===== src/rtl/qs_pkg.sv =====
`default_nettype none
// ============================================================================
// Module   : qs_pkg
// Brief    : Shared bank-state types and the bank lifecycle legality rule.
// Revision : 1.0 - initial release
// ============================================================================
package qs_pkg;

    localparam int BANK_N    = 2;
    localparam int BANK_ID_W = (BANK_N > 1) ? $clog2(BANK_N) : 1;
    localparam int N_W       = 8;
    localparam int AGENT_N   = 3;

    typedef logic [BANK_ID_W-1:0] bank_id_t;

    typedef enum logic [2:0] {
        READY     = 3'd0,
        LOADING   = 3'd1,
        SORTING   = 3'd2,
        SORTED    = 3'd3,
        UNLOADING = 3'd4
    } bank_status_t;

    typedef struct packed {
        bank_status_t     status;
        logic [N_W-1:0]   n;
    } bank_state_t;

    typedef enum logic [1:0] {
        AGENT_ENQ = 2'd0,
        AGENT_SRT = 2'd1,
        AGENT_DEQ = 2'd2
    } agent_t;

    // Only the owner of the current status may move it, one step or in place.
    function automatic logic bank_upd_legal(agent_t agent, bank_status_t cur, bank_status_t nxt);
        logic ok;
        ok = 1'b0;
        case (agent)
            AGENT_ENQ: ok = ((cur == READY)   && (nxt == LOADING)) ||
                            ((cur == LOADING) && ((nxt == LOADING) || (nxt == SORTING)));
            AGENT_SRT: ok = (cur == SORTING) && ((nxt == SORTING) || (nxt == SORTED));
            AGENT_DEQ: ok = ((cur == SORTED)    && (nxt == UNLOADING)) ||
                            ((cur == UNLOADING) && ((nxt == UNLOADING) || (nxt == READY)));
            default:   ok = 1'b0;
        endcase
        return ok;
    endfunction

endpackage
`default_nettype wire


===== src/rtl/qs_bank_sb_if.sv =====
`default_nettype none
// ============================================================================
// Module   : qs_bank_sb_if
// Brief    : One agent's read/update port onto the bank scoreboard.
// Revision : 1.0 - initial release
// ============================================================================
interface qs_bank_sb_if;
    import qs_pkg::*;

    bank_id_t    bank_idx;
    bank_state_t bank;
    logic        bank_upd_vld;
    bank_state_t bank_upd;

    modport master (
        output bank_idx,
        output bank_upd_vld,
        output bank_upd,
        input  bank
    );

    modport slave (
        input  bank_idx,
        input  bank_upd_vld,
        input  bank_upd,
        output bank
    );

endinterface
`default_nettype wire


===== src/rtl/qs_bank_sb_entry.sv =====
`default_nettype none
// ============================================================================
// Module   : qs_bank_sb_entry
// Brief    : State register of one bank with lifecycle-checked update arbitration.
// Revision : 1.0 - initial release
// ============================================================================
module qs_bank_sb_entry
    import qs_pkg::*;
(
    input  logic                       clk,
    input  logic                       rst,
    input  logic        [AGENT_N-1:0]  upd_vld_i,
    input  bank_state_t [AGENT_N-1:0]  upd_i,
    output bank_state_t                state_o,
    output bank_state_t                state_d_o,
    output logic        [AGENT_N-1:0]  rej_o
);

    bank_state_t               state_q;
    bank_state_t               state_d;
    logic        [AGENT_N-1:0] rej_d;

    // Legality implies ownership, so at most one agent can pass the check.
    always_comb begin
        state_d = state_q;
        rej_d   = '0;
        for (int a = 0; a < AGENT_N; a++) begin
            if (upd_vld_i[a]) begin
                if (bank_upd_legal(agent_t'(a[1:0]), state_q.status, upd_i[a].status)) begin
                    state_d = upd_i[a];
                end else begin
                    rej_d[a] = 1'b1;
                end
            end
        end
    end

    always_ff @(posedge clk) begin
        if (rst) begin
            state_q <= '{status: READY, n: '0};
        end else begin
            state_q <= state_d;
        end
    end

    assign state_o   = state_q;
    assign state_d_o = state_d;
    assign rej_o     = rej_d;

endmodule
`default_nettype wire


===== src/rtl/qs_bank_sb.sv =====
`default_nettype none
// ============================================================================
// Module   : qs_bank_sb
// Brief    : Authoritative bank-state scoreboard shared by enq, srt and deq agents.
// Revision : 1.0 - initial release
// ============================================================================
module qs_bank_sb
    import qs_pkg::*;
#(
    parameter int BANK_N = qs_pkg::BANK_N
) (
    input  logic                           clk,
    input  logic                           rst,
    qs_bank_sb_if.slave                    enq,
    qs_bank_sb_if.slave                    srt,
    qs_bank_sb_if.slave                    deq,
    output logic [$clog2(BANK_N+1)-1:0]    ready_cnt_r,
    output logic [$clog2(BANK_N+1)-1:0]    sorted_cnt_r,
    output logic                           err_r,
    output bank_id_t                       err_bank_r,
    output logic [1:0]                     err_agent_r
);

    localparam int CNT_W = $clog2(BANK_N + 1);

    logic        [AGENT_N-1:0]              upd_vld;
    bank_id_t    [AGENT_N-1:0]              upd_idx;
    bank_state_t [AGENT_N-1:0]              upd_data;
    logic        [AGENT_N-1:0]              idx_oor;
    logic        [BANK_N-1:0][AGENT_N-1:0]  sel;
    logic        [BANK_N-1:0][AGENT_N-1:0]  rej;
    bank_state_t [BANK_N-1:0]               state_q;
    bank_state_t [BANK_N-1:0]               state_d;
    bank_state_t [AGENT_N-1:0]              rd_data;

    logic [AGENT_N-1:0] rej_agent;
    logic               err_hit;
    logic [1:0]         err_agent_d;
    bank_id_t           err_bank_d;
    logic [CNT_W-1:0]   ready_cnt_d;
    logic [CNT_W-1:0]   sorted_cnt_d;

    logic [CNT_W-1:0]   ready_cnt_q;
    logic [CNT_W-1:0]   sorted_cnt_q;
    logic               err_q;
    bank_id_t           err_bank_q;
    logic [1:0]         err_agent_q;

    assign upd_vld  = {deq.bank_upd_vld, srt.bank_upd_vld, enq.bank_upd_vld};
    assign upd_idx  = {deq.bank_idx,     srt.bank_idx,     enq.bank_idx};
    assign upd_data = {deq.bank_upd,     srt.bank_upd,     enq.bank_upd};

    generate
        for (genvar a = 0; a < AGENT_N; a++) begin : g_agent
            assign idx_oor[a] = upd_vld[a] && (int'(upd_idx[a]) >= BANK_N);
        end

        for (genvar b = 0; b < BANK_N; b++) begin : g_bank
            for (genvar a = 0; a < AGENT_N; a++) begin : g_sel
                assign sel[b][a] = upd_vld[a] && (int'(upd_idx[a]) == b);
            end

            qs_bank_sb_entry u_entry (
                .clk       (clk),
                .rst       (rst),
                .upd_vld_i (sel[b]),
                .upd_i     (upd_data),
                .state_o   (state_q[b]),
                .state_d_o (state_d[b]),
                .rej_o     (rej[b])
            );
        end
    endgenerate

    // Out-of-range indices fall through to the all-zero default.
    always_comb begin
        rd_data = '0;
        for (int a = 0; a < AGENT_N; a++) begin
            for (int b = 0; b < BANK_N; b++) begin
                if (int'(upd_idx[a]) == b) begin
                    rd_data[a] = state_q[b];
                end
            end
        end
    end

    assign enq.bank = rd_data[0];
    assign srt.bank = rd_data[1];
    assign deq.bank = rd_data[2];

    always_comb begin
        ready_cnt_d  = '0;
        sorted_cnt_d = '0;
        for (int b = 0; b < BANK_N; b++) begin
            if (state_d[b].status == READY) begin
                ready_cnt_d = ready_cnt_d + CNT_W'(1);
            end
            if (state_d[b].status == SORTED) begin
                sorted_cnt_d = sorted_cnt_d + CNT_W'(1);
            end
        end
    end

    // Descending scan so the lowest-numbered rejecting agent is reported.
    always_comb begin
        rej_agent   = idx_oor;
        err_agent_d = '0;
        err_bank_d  = '0;
        for (int b = 0; b < BANK_N; b++) begin
            rej_agent = rej_agent | rej[b];
        end
        err_hit = |rej_agent;
        for (int a = AGENT_N - 1; a >= 0; a--) begin
            if (rej_agent[a]) begin
                err_agent_d = a[1:0];
                err_bank_d  = upd_idx[a];
            end
        end
    end

    always_ff @(posedge clk) begin
        if (rst) begin
            ready_cnt_q  <= CNT_W'(BANK_N);
            sorted_cnt_q <= '0;
            err_q        <= 1'b0;
            err_bank_q   <= '0;
            err_agent_q  <= '0;
        end else begin
            ready_cnt_q  <= ready_cnt_d;
            sorted_cnt_q <= sorted_cnt_d;
            if (err_hit) begin
                err_q <= 1'b1;
            end
            if (err_hit && !err_q) begin
                err_bank_q  <= err_bank_d;
                err_agent_q <= err_agent_d;
            end
        end
    end

    assign ready_cnt_r  = ready_cnt_q;
    assign sorted_cnt_r = sorted_cnt_q;
    assign err_r        = err_q;
    assign err_bank_r   = err_bank_q;
    assign err_agent_r  = err_agent_q;

endmodule
`default_nettype wire


===== src/flat_wrapper.sv =====
// flat-port wrapper written by rule: the top's interface ports become plain ports
module qs_bank_sb_flat import qs_pkg::*;
#(
    parameter int BANK_N = qs_pkg::BANK_N
)
  (clk, rst, ready_cnt_r, sorted_cnt_r, err_r, err_bank_r, err_agent_r, enq_bank_idx, enq_bank_upd_vld, enq_bank_upd, enq_bank, srt_bank_idx, srt_bank_upd_vld, srt_bank_upd, srt_bank, deq_bank_idx, deq_bank_upd_vld, deq_bank_upd, deq_bank);
  qs_bank_sb_if enq_i ();
  qs_bank_sb_if srt_i ();
  qs_bank_sb_if deq_i ();
  input  logic clk;
  input  logic rst;
  output logic [$clog2(BANK_N+1)-1:0] ready_cnt_r;
  output logic [$clog2(BANK_N+1)-1:0] sorted_cnt_r;
  output logic err_r;
  output bank_id_t err_bank_r;
  output logic [1:0] err_agent_r;
  input wire logic [$bits(enq_i.bank_idx)-1:0] enq_bank_idx;
  input wire logic [$bits(enq_i.bank_upd_vld)-1:0] enq_bank_upd_vld;
  input wire logic [$bits(enq_i.bank_upd)-1:0] enq_bank_upd;
  output wire logic [$bits(enq_i.bank)-1:0] enq_bank;
  input wire logic [$bits(srt_i.bank_idx)-1:0] srt_bank_idx;
  input wire logic [$bits(srt_i.bank_upd_vld)-1:0] srt_bank_upd_vld;
  input wire logic [$bits(srt_i.bank_upd)-1:0] srt_bank_upd;
  output wire logic [$bits(srt_i.bank)-1:0] srt_bank;
  input wire logic [$bits(deq_i.bank_idx)-1:0] deq_bank_idx;
  input wire logic [$bits(deq_i.bank_upd_vld)-1:0] deq_bank_upd_vld;
  input wire logic [$bits(deq_i.bank_upd)-1:0] deq_bank_upd;
  output wire logic [$bits(deq_i.bank)-1:0] deq_bank;
  assign enq_i.bank_idx = enq_bank_idx;
  assign enq_i.bank_upd_vld = enq_bank_upd_vld;
  assign enq_i.bank_upd = enq_bank_upd;
  assign enq_bank = enq_i.bank;
  assign srt_i.bank_idx = srt_bank_idx;
  assign srt_i.bank_upd_vld = srt_bank_upd_vld;
  assign srt_i.bank_upd = srt_bank_upd;
  assign srt_bank = srt_i.bank;
  assign deq_i.bank_idx = deq_bank_idx;
  assign deq_i.bank_upd_vld = deq_bank_upd_vld;
  assign deq_i.bank_upd = deq_bank_upd;
  assign deq_bank = deq_i.bank;
  qs_bank_sb #(.BANK_N(BANK_N)) u_core (.clk(clk), .rst(rst), .enq(enq_i), .srt(srt_i), .deq(deq_i), .ready_cnt_r(ready_cnt_r), .sorted_cnt_r(sorted_cnt_r), .err_r(err_r), .err_bank_r(err_bank_r), .err_agent_r(err_agent_r));
endmodule

===== config.mk =====
export PLATFORM = ihp-sg13g2
export DESIGN_NAME = qs_bank_sb_flat
export DESIGN_NICKNAME = d
export VERILOG_FILES = /design/src/rtl/qs_pkg.sv /design/src/rtl/qs_bank_sb_if.sv /design/src/rtl/qs_bank_sb_entry.sv /design/src/rtl/qs_bank_sb.sv /design/src/flat_wrapper.sv
export SDC_FILE = /design/constraint.sdc
export NUM_CORES = 1
export LEC_CHECK = 0
export BUFFER_PORTS_ARGS = -buffer_cell sg13g2_buf_2
export CORE_ASPECT_RATIO = 1.2
export CORE_UTILIZATION = 45
export CTS_CLUSTER_SIZE = 6
export DETAILED_ROUTE_END_ITERATION = 8
export GPL_TIMING_DRIVEN = 1
export HOLD_SLACK_MARGIN = 0.08
export PLACE_DENSITY = 0.71
export SLEW_MARGIN = 15
export SYNTH_ARGS = -nofsm -noshare
export SYNTH_HDL_FRONTEND = slang
export SYNTH_SLANG_ARGS = --single-unit

===== constraint.sdc =====
create_clock -name clk -period 2.4 [get_ports clk]
set_input_delay 0.24 -clock clk [delete_from_list [all_inputs] [get_ports clk]]
set_output_delay 0.24 -clock clk [all_outputs]
set_load 0.01 [all_outputs]

==> run_results.csv, run 1 <==
group,metric,value,unit
place,hpwl,8460,um
clock_network,post-cts-setup-buffers,0,
final_layout,fin_area,5160,um^2
synth,synth_top_area_share,36.3,%
drt,via_per_inst,6.02,
drt,drt-initial-drc-count,184,
drt,via_count,2407,
place,gp_congestion,0.593,
floorplan,start_util,46.2,%
final_layout,drive_gt1_share,24.3,%
timing,fin_hold_ws,0.198,ns
setup_path,cp-startpoint,"u_core.g_bank[1].u_entry.state_o[9]",
floorplan,pin_count,82,
power_and_ir_drop,power.leakage,246,nW
job,maxCapViolations,0,
synth,yosys_warnings,1,
final_layout,nets,441,
synth,syn_inst,273,
power_and_ir_drop,power.density,209,nW/um^2
floorplan,die_w,122,um
clock_network,clk_latency,0.22,ns
clock_network,clockBufferDepth,2,
drt,postRouteWirelength,10300,um
global_routing,grt_max_degree,9,
timing,drv_fanout,0,
drt,wire_per_inst,25.8,um
clock_network,cts_made_buffers,9,
synth,synthTopCellsByCount,"nand2_1 (31), dfrbpq_1 (30), mux2_1 (28)",
global_routing,overflow,0,
synth,syn_area_per_cell,14.8,um^2
clock_network,clkTransAtPathRegs,0.04,ns
final_layout,n_antenna_cell,0,
setup_path,cp.required,2.50,ns
setup_path,critPathKind,"reg2reg",
timing,hold_viol_final,0,
setup_path,crit_end,"u_core.g_bank[1].u_entry.state_o[0]",
setup_path,r2r_slack,0.88,ns
final_layout,synthToLayoutAreaGrowth,27.5,%
clock_network,h-tree-depth,3,
global_routing,antenna_found_initial,0,
synth,ys.flop_type,"dfrbpq_1",
drt,metal4_length,342,um
setup_path,r2r_start,"u_core.g_bank[1].u_entry.state_o[9]",
floorplan,tap_cells,0,
timing,tightestPinTransition,0.625,ns
synth,synth.area.top_cells,"dfrbpq_1 (36%), mux2_1 (13%), a221oi_1 (7.5%)",
synth,yosysTopAreaCell,"dfrbpq_1",
timing,layout_setup_ws,0.877,ns
min_path,hp-class,"in2reg",
synth,synth_seq_cells,30,
setup_path,crit_fanout,8,
power_and_ir_drop,p_total,0.00108,W
floorplan,fp-row-count,27,
global_routing,grt_pass1_wl,15700,um
drt,drt-pass1-iter-count,4,
timing,setup_violations,0,
global_routing,grt_pass1_vias,2366,
clock_network,clkSinkCount,30,
setup_path,cp_data_arrival_time,1.62,ns
timing,skew,0.00795,ns
setup_path,worstRegToRegCells,7,
setup_path,r2r-end,"u_core.g_bank[1].u_entry.state_o[0]",
power_and_ir_drop,ir_worst_vdd,2.01,mV
floorplan,die-area,16900,um^2
timing,relSlewSlack,75.1,%
clock_network,ctsHoldBuffers,0,
setup_path,worstSetupStartpointType,"flip-flop",
floorplan,coreArea,8770,um^2
timing,setup_tns,0,ns
drt,drc,0,
clock_network,cts_tree,"done",
place,post_dp_cell_area,5020,um^2
place,pre_cts_ws,0.865,ns
timing,min_period,1.52,ns
global_routing,grt_usage,8.31,%
synth,synth_most_common_cell,"nand2_1",
timing,finalCritPeriodShare,63.5,%
timing,rsz0062_at_grt,"false",
clock_network,cts-resized-gates,0,
drt,postRouteAntennaNets,0,
drt,wl_metal3,4300,um
synth,ys_seq_area_share,36.3,%
synth,synthDistinctLibCells,30,
drt,metal2_length,5680,um
place,numPortBuffers,81,
setup_path,critPathCaptureType,"flip-flop",
clock_network,clockRootBuffer,"buf_4",
floorplan,die_height,139,um
timing,fmax,656,MHz
timing,maxSlewViolCount,0,
status,status,"finished clean",
synth,syn_area,4050,um^2
-- critical path, cell delays in order (launching register included) --
cell	delay (ns)
dfrbpq_1	0.27
nor2b_1	0.14
a22oi_1	0.16
nor4_2	0.34
buf_1	0.22
nor3_2	0.14
nand2_1	0.07
a21oi_1	0.06
-- per-layer routing --
metal / track usage (%) / share of wire [%]
Metal3: 12.4 / 42
Metal2: 21.6 / 55
Metal5: 0 / 0
Metal4: 0.107 / 3.3
-- metrics by stage --
stage	instances	utilization (%)
2_1_floorplan	302	-
3_3_place_gp	389	57.3
3_5_place_dp	389	57.3
4_1_cts	400	58.9
5_1_grt	400	58.9
6_report	400	58.9
-- layout by cell type (no fill, tap or decap), types with 2 or more instances in the layout --
cell / n
nor4_2: 3
a21o_1: 2
a221oi_1: 21
and2_1: 22
mux2_1: 28
a21oi_1: 22
nor2b_1: 5
inv_1: 14
buf_1: 21
nor3_1: 13
nor4_1: 4
nor3_2: 2
nand3b_1: 5
tiehi: 30
nand3_1: 2
or4_1: 3
nand2_1: 31
xnor2_1: 2
and3_1: 2
o21ai_1: 14
buf_4: 9
dfrbpq_1: 30
buf_2: 81
nor2_1: 15
or2_1: 3
a22oi_1: 7
nand2b_1: 6
-- sequential cells by signal, indices dropped and copies added (netlist names) --
register / flops
u_core.sorted_cnt_r: 2
u_core.err_agent_r: 2
u_core.err_bank_r: 1
u_core.g_bank.u_entry.state_o: 22
u_core.err_r: 1
u_core.ready_cnt_r: 2
-- kinds of logic (layout without fill, tap and decap cells) --
kind of cell	count (synthesis)	count (layout)	synth area share, %
compound gates	67	67	18.5
xor+xnor	2	2	0.717
buf+inv	27	125	4.75
flops	30	30	36.3
mux	28	28	12.5
other cells	1	30	0.179
simple gates	118	118	27.1
-- final cells by class --
type                    count  area, um^2
inverters                  12        65.3
tie cells                  30         218
repair buffers            102         887
clock inverters             2        10.9
fillers                   512        3610
flip-flops and latches     30        1470
multi-input cells         215        2380
clock buffers               9         131
-- where the power goes --
group          switching [W]  total [W]  internal, W
clock               0.000126   0.000266     0.000139
combinational      0.0000646   0.000119    0.0000548
sequential        0.00000529   0.000692     0.000687
-- worst min path at each step --
stage,from,endpoint,slack (ns),cells past startpoint
global route,rst,u_core.g_bank[0].u_entry.state_o[3],0.18,2
detailed placement,u_core.g_bank[1].u_entry.state_o[4],u_core.g_bank[1].u_entry.state_o[4],0.32,2
floorplan,u_core.g_bank[0].u_entry.state_o[0],u_core.g_bank[0].u_entry.state_o[0],0.30,2
global placement,u_core.g_bank[0].u_entry.state_o[6],u_core.g_bank[0].u_entry.state_o[6],0.31,2
CTS,rst,u_core.g_bank[0].u_entry.state_o[3],0.19,2
finish,rst,u_core.g_bank[0].u_entry.state_o[4],0.20,2
Note: power is estimated with default switching activity, not from simulation.
==> run 2: changes to the inputs <==
--- a/config.mk
+++ b/config.mk
@@ -12,7 +12,7 @@
 export DETAILED_ROUTE_END_ITERATION = 8
 export GPL_TIMING_DRIVEN = 1
 export HOLD_SLACK_MARGIN = 0.08
-export PLACE_DENSITY = 0.71
+export PLACE_DENSITY = 0.74
 export SLEW_MARGIN = 15
 export SYNTH_ARGS = -nofsm -noshare
 export SYNTH_HDL_FRONTEND = slang
==> constraint.sdc (replaced) <==
create_clock -name clk -period 1.33 [get_ports clk]
set_input_delay 0.133 -clock clk [delete_from_list [all_inputs] [get_ports clk]]
set_output_delay 0.133 -clock clk [all_outputs]
set_load 0.01 [all_outputs]
==> run 2 against run 1 <==
Against the previous run: global-route usage barely moved; hold slack got worse by 0.090 ns; clock skew barely moved; cell count rose by 3.5%; maximum frequency rose by 22%; largest power group unchanged; highest routed layer unchanged.
==> run_results.csv, run 2 (synthesis results as in run 1) <==
group,metric,value,unit
setup_path,crit_chain,"and2_1, a22oi_1, nor4_1, nand3b_1, buf_1, nand4_1, and2_1",
floorplan,die_w,122,um
drt,postRouteWirelength,10300,um
power_and_ir_drop,power.density,366,nW/um^2
floorplan,pin_count,82,
power_and_ir_drop,power.leakage,244,nW
setup_path,critPathKind,"reg2reg",
timing,fmax,801,MHz
clock_network,cts_made_buffers,9,
timing,finalCritPeriodShare,93.9,%
drt,postRouteAntennaNets,0,
place,gp_congestion,0.564,
clock_network,clkSinkCount,30,
timing,drv_fanout,0,
drt,drt-initial-drc-count,202,
place,post_dp_cell_area,5110,um^2
drt,via_count,2442,
setup_path,critical_path.max_stage_delay,0.26,ns
final_layout,multiInputGateArea,2400,um^2
final_layout,fin_area,5310,um^2
timing,setup_violations,0,
global_routing,antenna_found_initial,0,
global_routing,grt_max_degree,9,
floorplan,die-area,16900,um^2
setup_path,crit_fanout,7,
setup_path,worstSetupStartpointType,"flip-flop",
final_layout,synthToLayoutAreaGrowth,31.0,%
final_layout,final_common_cell,"buf_2",
final_layout,regArea,1470,um^2
global_routing,grt_pass1_vias,2368,
status,status,"finished clean",
timing,rsz0062_at_grt,"false",
clock_network,clk_latency,0.23,ns
timing,setup_tns,0,ns
floorplan,coreArea,8770,um^2
setup_path,cp.buffers_inverters,1,
power_and_ir_drop,p_total,0.00194,W
timing,min_period,1.25,ns
final_layout,largest_reg_flops,22,
floorplan,die_height,139,um
final_layout,n_antenna_cell,0,
floorplan,fp-row-count,27,
final_layout,fillers,483,
setup_path,critPathCaptureType,"flip-flop",
final_layout,mostFrequentLayoutCells,"buf_2 (93), nand2_1 (31), tiehi (30)",
drt,drt-pass1-iter-count,4,
place,hpwl,8540,um
drt,wire_per_inst,24.9,um
timing,skew,0.00777,ns
floorplan,tap_cells,0,
power_and_ir_drop,ir_worst_vdd,4.93,mV
min_path,hp-class,"in2reg",
setup_path,critical_path.top_delay_family,"simple AND/OR/NAND/NOR gates",
clock_network,h-tree-depth,3,
clock_network,clockRootBuffer,"buf_4",
final_layout,drive_gt1_share,27.3,%
drt,drc,0,
drt,via_per_inst,5.90,
setup_path,timing.critical_path.mode_cell,"and2_1",
clock_network,clkTransAtPathRegs,0.04,ns
setup_path,cp.required,1.45,ns
global_routing,grt_usage,8.35,%
timing,relSlewSlack,88.0,%
setup_path,cp_data_arrival_time,1.37,ns
global_routing,grt_pass1_wl,15600,um
floorplan,start_util,46.2,%
final_layout,nets,455,
setup_path,critical-path-slowest-cell,"dfrbpq_1",
place,numPortBuffers,81,
global_routing,overflow,0,
timing,maxSlewViolCount,0,
clock_network,cts_tree,"done",
timing,hold_viol_final,0,
clock_network,ctsHoldBuffers,0,
clock_network,clockBufferDepth,2,
timing,tightestPinTransition,0.301,ns
job,maxCapViolations,0,
[run 2: what timing repair did]
item	CTS	global route
resized for setup	1	7
endpoints found under the setup margin	7	20
pin swaps	0	6
endpoints found under the hold margin	0	0
setup buffers	0	3
[run 2: cell type report]
type / instances / area share [%]
Clock inverter: 2 / 0.205
Multi-Input combinational cell: 215 / 45.2
Inverter: 12 / 1.23
Tie cell: 30 / 4.10
Clock buffer: 9 / 2.46
Timing Repair Buffer: 116 / 19.0
Sequential cell: 30 / 27.8
[run 2: path summary, 6_finish.rpt]
kind | start | endpoint | slack (ns) | depth (start not counted)
hold reg to reg | u_core.g_bank[1].u_entry.state_o[4] | u_core.g_bank[1].u_entry.state_o[4] | 0.33 | 2
hold / removal | rst | u_core.sorted_cnt_r[0] | 0.11 | 2
setup / recovery | u_core.g_bank[0].u_entry.state_o[8] | u_core.err_r | 0.08 | 7
setup reg to reg | u_core.g_bank[0].u_entry.state_o[8] | u_core.err_r | 0.08 | 7
[run 2: per-layer routing]
metal | routed length (um) | vias to the layer above | global-route usage [%]
Metal5 | 0 | - | 0
Metal4 | 455 | 0 | 0
Metal3 | 4330 | 80 | 12.4
Metal2 | 5510 | 1094 | 21.8
Metal1 | - | 1268 | -
[run 2: stage by stage]
stage / utilization [%] / std cells / hold WS (ns) / setup slack, ns
global placement: 58.3 / 400 / 0.312 / 0.0265
floorplan: - / 302 / 0.220 / 0.0990
CTS: 60.0 / 411 / 0.103 / 0.0223
global route: 60.5 / 414 / 0.106 / 0.00193
detailed placement: 58.3 / 400 / 0.320 / -0.00547
finish: 60.5 / 414 / 0.108 / 0.0816
[run 2: where the power goes]
group	total [W]	switching [W]	internal [W]
clock	0.000474	0.000223	0.000251
combinational	0.000222	0.000120	0.000102
sequential	0.00125	0.00000977	0.00124
==> run 3: changes to the inputs <==
--- a/config.mk
+++ b/config.mk
@@ -12,7 +12,9 @@
 export DETAILED_ROUTE_END_ITERATION = 8
 export GPL_TIMING_DRIVEN = 1
 export HOLD_SLACK_MARGIN = 0.08
+export MAX_ROUTING_LAYER = Metal4
 export PLACE_DENSITY = 0.74
+export SETUP_SLACK_MARGIN = 0.1
 export SLEW_MARGIN = 15
 export SYNTH_ARGS = -nofsm -noshare
 export SYNTH_HDL_FRONTEND = slang
==> constraint.sdc (replaced) <==
create_clock -name clk -period 1.33 [get_ports clk]
set_input_delay 0.0665 -clock clk [delete_from_list [all_inputs] [get_ports clk]]
set_output_delay 0.0665 -clock clk [all_outputs]
set_load 0.01 [all_outputs]
==> run 3 against run 2 <==
Against the previous run: sequential cell count unchanged; hold slack got worse by 0.023 ns; sequential power about the same; register-to-register slack about the same; critical path type unchanged; setup slack improved by 0.0096 ns; clock power about the same; wire length increased by 10%; global-route usage increased by 4.0 points; non-clock buffer count increased by 29; highest routed layer unchanged; sequential share of layout area decreased by 2.1 points; critical path depth increased by 1.
==> run_results.csv, run 3 (synthesis results as in run 1) <==
group,metric,value,unit
status,status,"finished clean",
place,hpwl,8970,um
floorplan,coreArea,8770,um^2
setup_path,cp.required,1.43,ns
timing,setup_violations,0,
final_layout,final_common_cell,"buf_2",
clock_network,cts_made_buffers,9,
job,maxCapViolations,0,
power_and_ir_drop,power.leakage,221,nW
place,numPortBuffers,81,
power_and_ir_drop,p_comb_share,12.7,%
timing,drv_fanout,0,
setup_path,critPathCaptureType,"flip-flop",
final_layout,multiInputGateArea,2480,um^2
timing,finalCritPeriodShare,93.1,%
final_layout,n_antenna_cell,0,
drt,drt-pass1-iter-count,4,
clock_network,clk_latency,0.22,ns
clock_network,clockRootBuffer,"buf_4",
power_and_ir_drop,ir_worst_vdd,4.15,mV
floorplan,fp-row-count,27,
global_routing,overflow,0,
floorplan,pin_count,82,
setup_path,critPathKind,"reg2reg",
min_path,hp-class,"in2reg",
min_path,holdPathStages,3,
power_and_ir_drop,power.share.clock,24.0,%
clock_network,h-tree-depth,3,
floorplan,start_util,46.2,%
setup_path,worstSetupStartpointType,"flip-flop",
power_and_ir_drop,p_switching,0.000362,W
drt,postRouteWirelength,11400,um
floorplan,tap_cells,0,
timing,rsz0062_at_grt,"true",
drt,wire_per_inst,25.7,um
clock_network,cts_tree,"done",
power_and_ir_drop,power.density,342,nW/um^2
global_routing,antenna_found_initial,0,
global_routing,grt_pass1_vias,2518,
global_routing,grt_usage,12.3,%
timing,maxSlewViolCount,0,
global_routing,grt_pass1_wl,16700,um
timing,fmax,807,MHz
floorplan,die_w,122,um
final_layout,mostFrequentLayoutCells,"buf_2 (95), buf_1 (34), tiehi (30)",
timing,fin_hold_ws,0.0853,ns
place,gp_congestion,0.733,
setup_path,cp_data_arrival_time,1.34,ns
setup_path,crit_fanout,5,
final_layout,fillers,457,
final_layout,nets,484,
clock_network,clkTransAtPathRegs,0.04,ns
drt,via_per_inst,5.88,
power_and_ir_drop,intPower,0.00161,W
global_routing,grt_max_degree,9,
clock_network,clockBufferDepth,2,
power_and_ir_drop,p_sw_share,18.3,%
timing,hold_viol_final,0,
floorplan,die_height,139,um
final_layout,drive_gt1_share,31.8,%
final_layout,synthToLayoutAreaGrowth,42.6,%
final_layout,regArea,1480,um^2
drt,drt-initial-drc-count,176,
timing,tightestPinTransition,0.210,ns
timing,skew,0.00322,ns
final_layout,largest_reg_flops,22,
timing,relSlewSlack,91.6,%
clock_network,clkSinkCount,30,
drt,drc,0,
setup_path,worstRegToRegCells,8,
timing,min_period,1.24,ns
floorplan,die-area,16900,um^2
timing,setup_tns,0,ns
drt,via_count,2605,
drt,postRouteAntennaNets,0,
power_and_ir_drop,pwr-share-seq,63.2,%
## run 3: final cells by class
type	count	share of cell area, %
Clock buffer	9	2.26
Multi-Input combinational cell	215	43.0
Inverter	12	1.13
Clock inverter	2	0.189
Tie cell	30	3.77
Timing Repair Buffer	145	24.0
Sequential cell	30	25.6
## run 3: final timing paths
| path | start | endpoint | slack [ns] |
|---|---|---|---|
| worst max-delay path | u_core.g_bank[1].u_entry.state_o[9] | u_core.g_bank[1].u_entry.state_o[7] | 0.09 |
| worst min-delay path | srt_bank_upd[4] | u_core.g_bank[1].u_entry.state_o[4] | 0.09 |
| worst max register to register | u_core.g_bank[1].u_entry.state_o[9] | u_core.g_bank[1].u_entry.state_o[7] | 0.09 |
| worst min register to register | u_core.g_bank[0].u_entry.state_o[4] | u_core.g_bank[0].u_entry.state_o[4] | 0.33 |
## run 3: what timing repair did
action / 4_1_cts / 5_1_grt
setup buffers: 2 / 15
hold buffers: 7 / 3
pin swaps: 3 / 21
resized for setup: 4 / 35
endpoints found under the hold margin: 7 / 2
setup endpoints to repair: 18 / 26
## run 3: per-layer routing
layer	routed length (um)	up-vias	global-route usage [%]
Metal5	0	-	-
Metal4	783	0	0.241
Metal3	4520	121	13.5
Metal2	6070	1154	23.0
Metal1	-	1330	-
## run 3: stage by stage
| stage | utilization [%] | worst slack [ns] | instance area, um^2 | power, W | std cells |
|---|---|---|---|---|---|
| 2_1_floorplan | - | 0.128 | 4260 | 0.00138 | 302 |
| 3_3_place_gp | 58.9 | 0.0173 | 5170 | 0.00148 | 405 |
| 3_5_place_dp | 58.9 | 0.0165 | 5170 | 0.00148 | 405 |
| 4_1_cts | 62.2 | 0.104 | 5460 | 0.00197 | 425 |
| 5_1_grt | 65.8 | 0.0243 | 5770 | 0.00206 | 443 |
| 6_report | 65.8 | 0.0912 | 5770 | 0.00197 | 443 |
## run 3: power by group through the flow
stage               Combinational, W  Sequential (W)  Clock (W)
floorplan                   0.000118         0.00126          0
global placement            0.000219         0.00126          0
detailed placement          0.000222         0.00126          0
CTS                         0.000236         0.00125   0.000488
global route                0.000274         0.00125   0.000532
finish                      0.000252         0.00125   0.000474
## run 3: worst max-delay path, cell delays in order (launching register included)
cell and delay, ns:
dfrbpq_2 0.20, nor2b_2 0.09, a22oi_1 0.18, nor4_2 0.10, buf_2 0.09, nor3_2 0.16
buf_2 0.16, nand2_2 0.06, a21oi_1 0.07
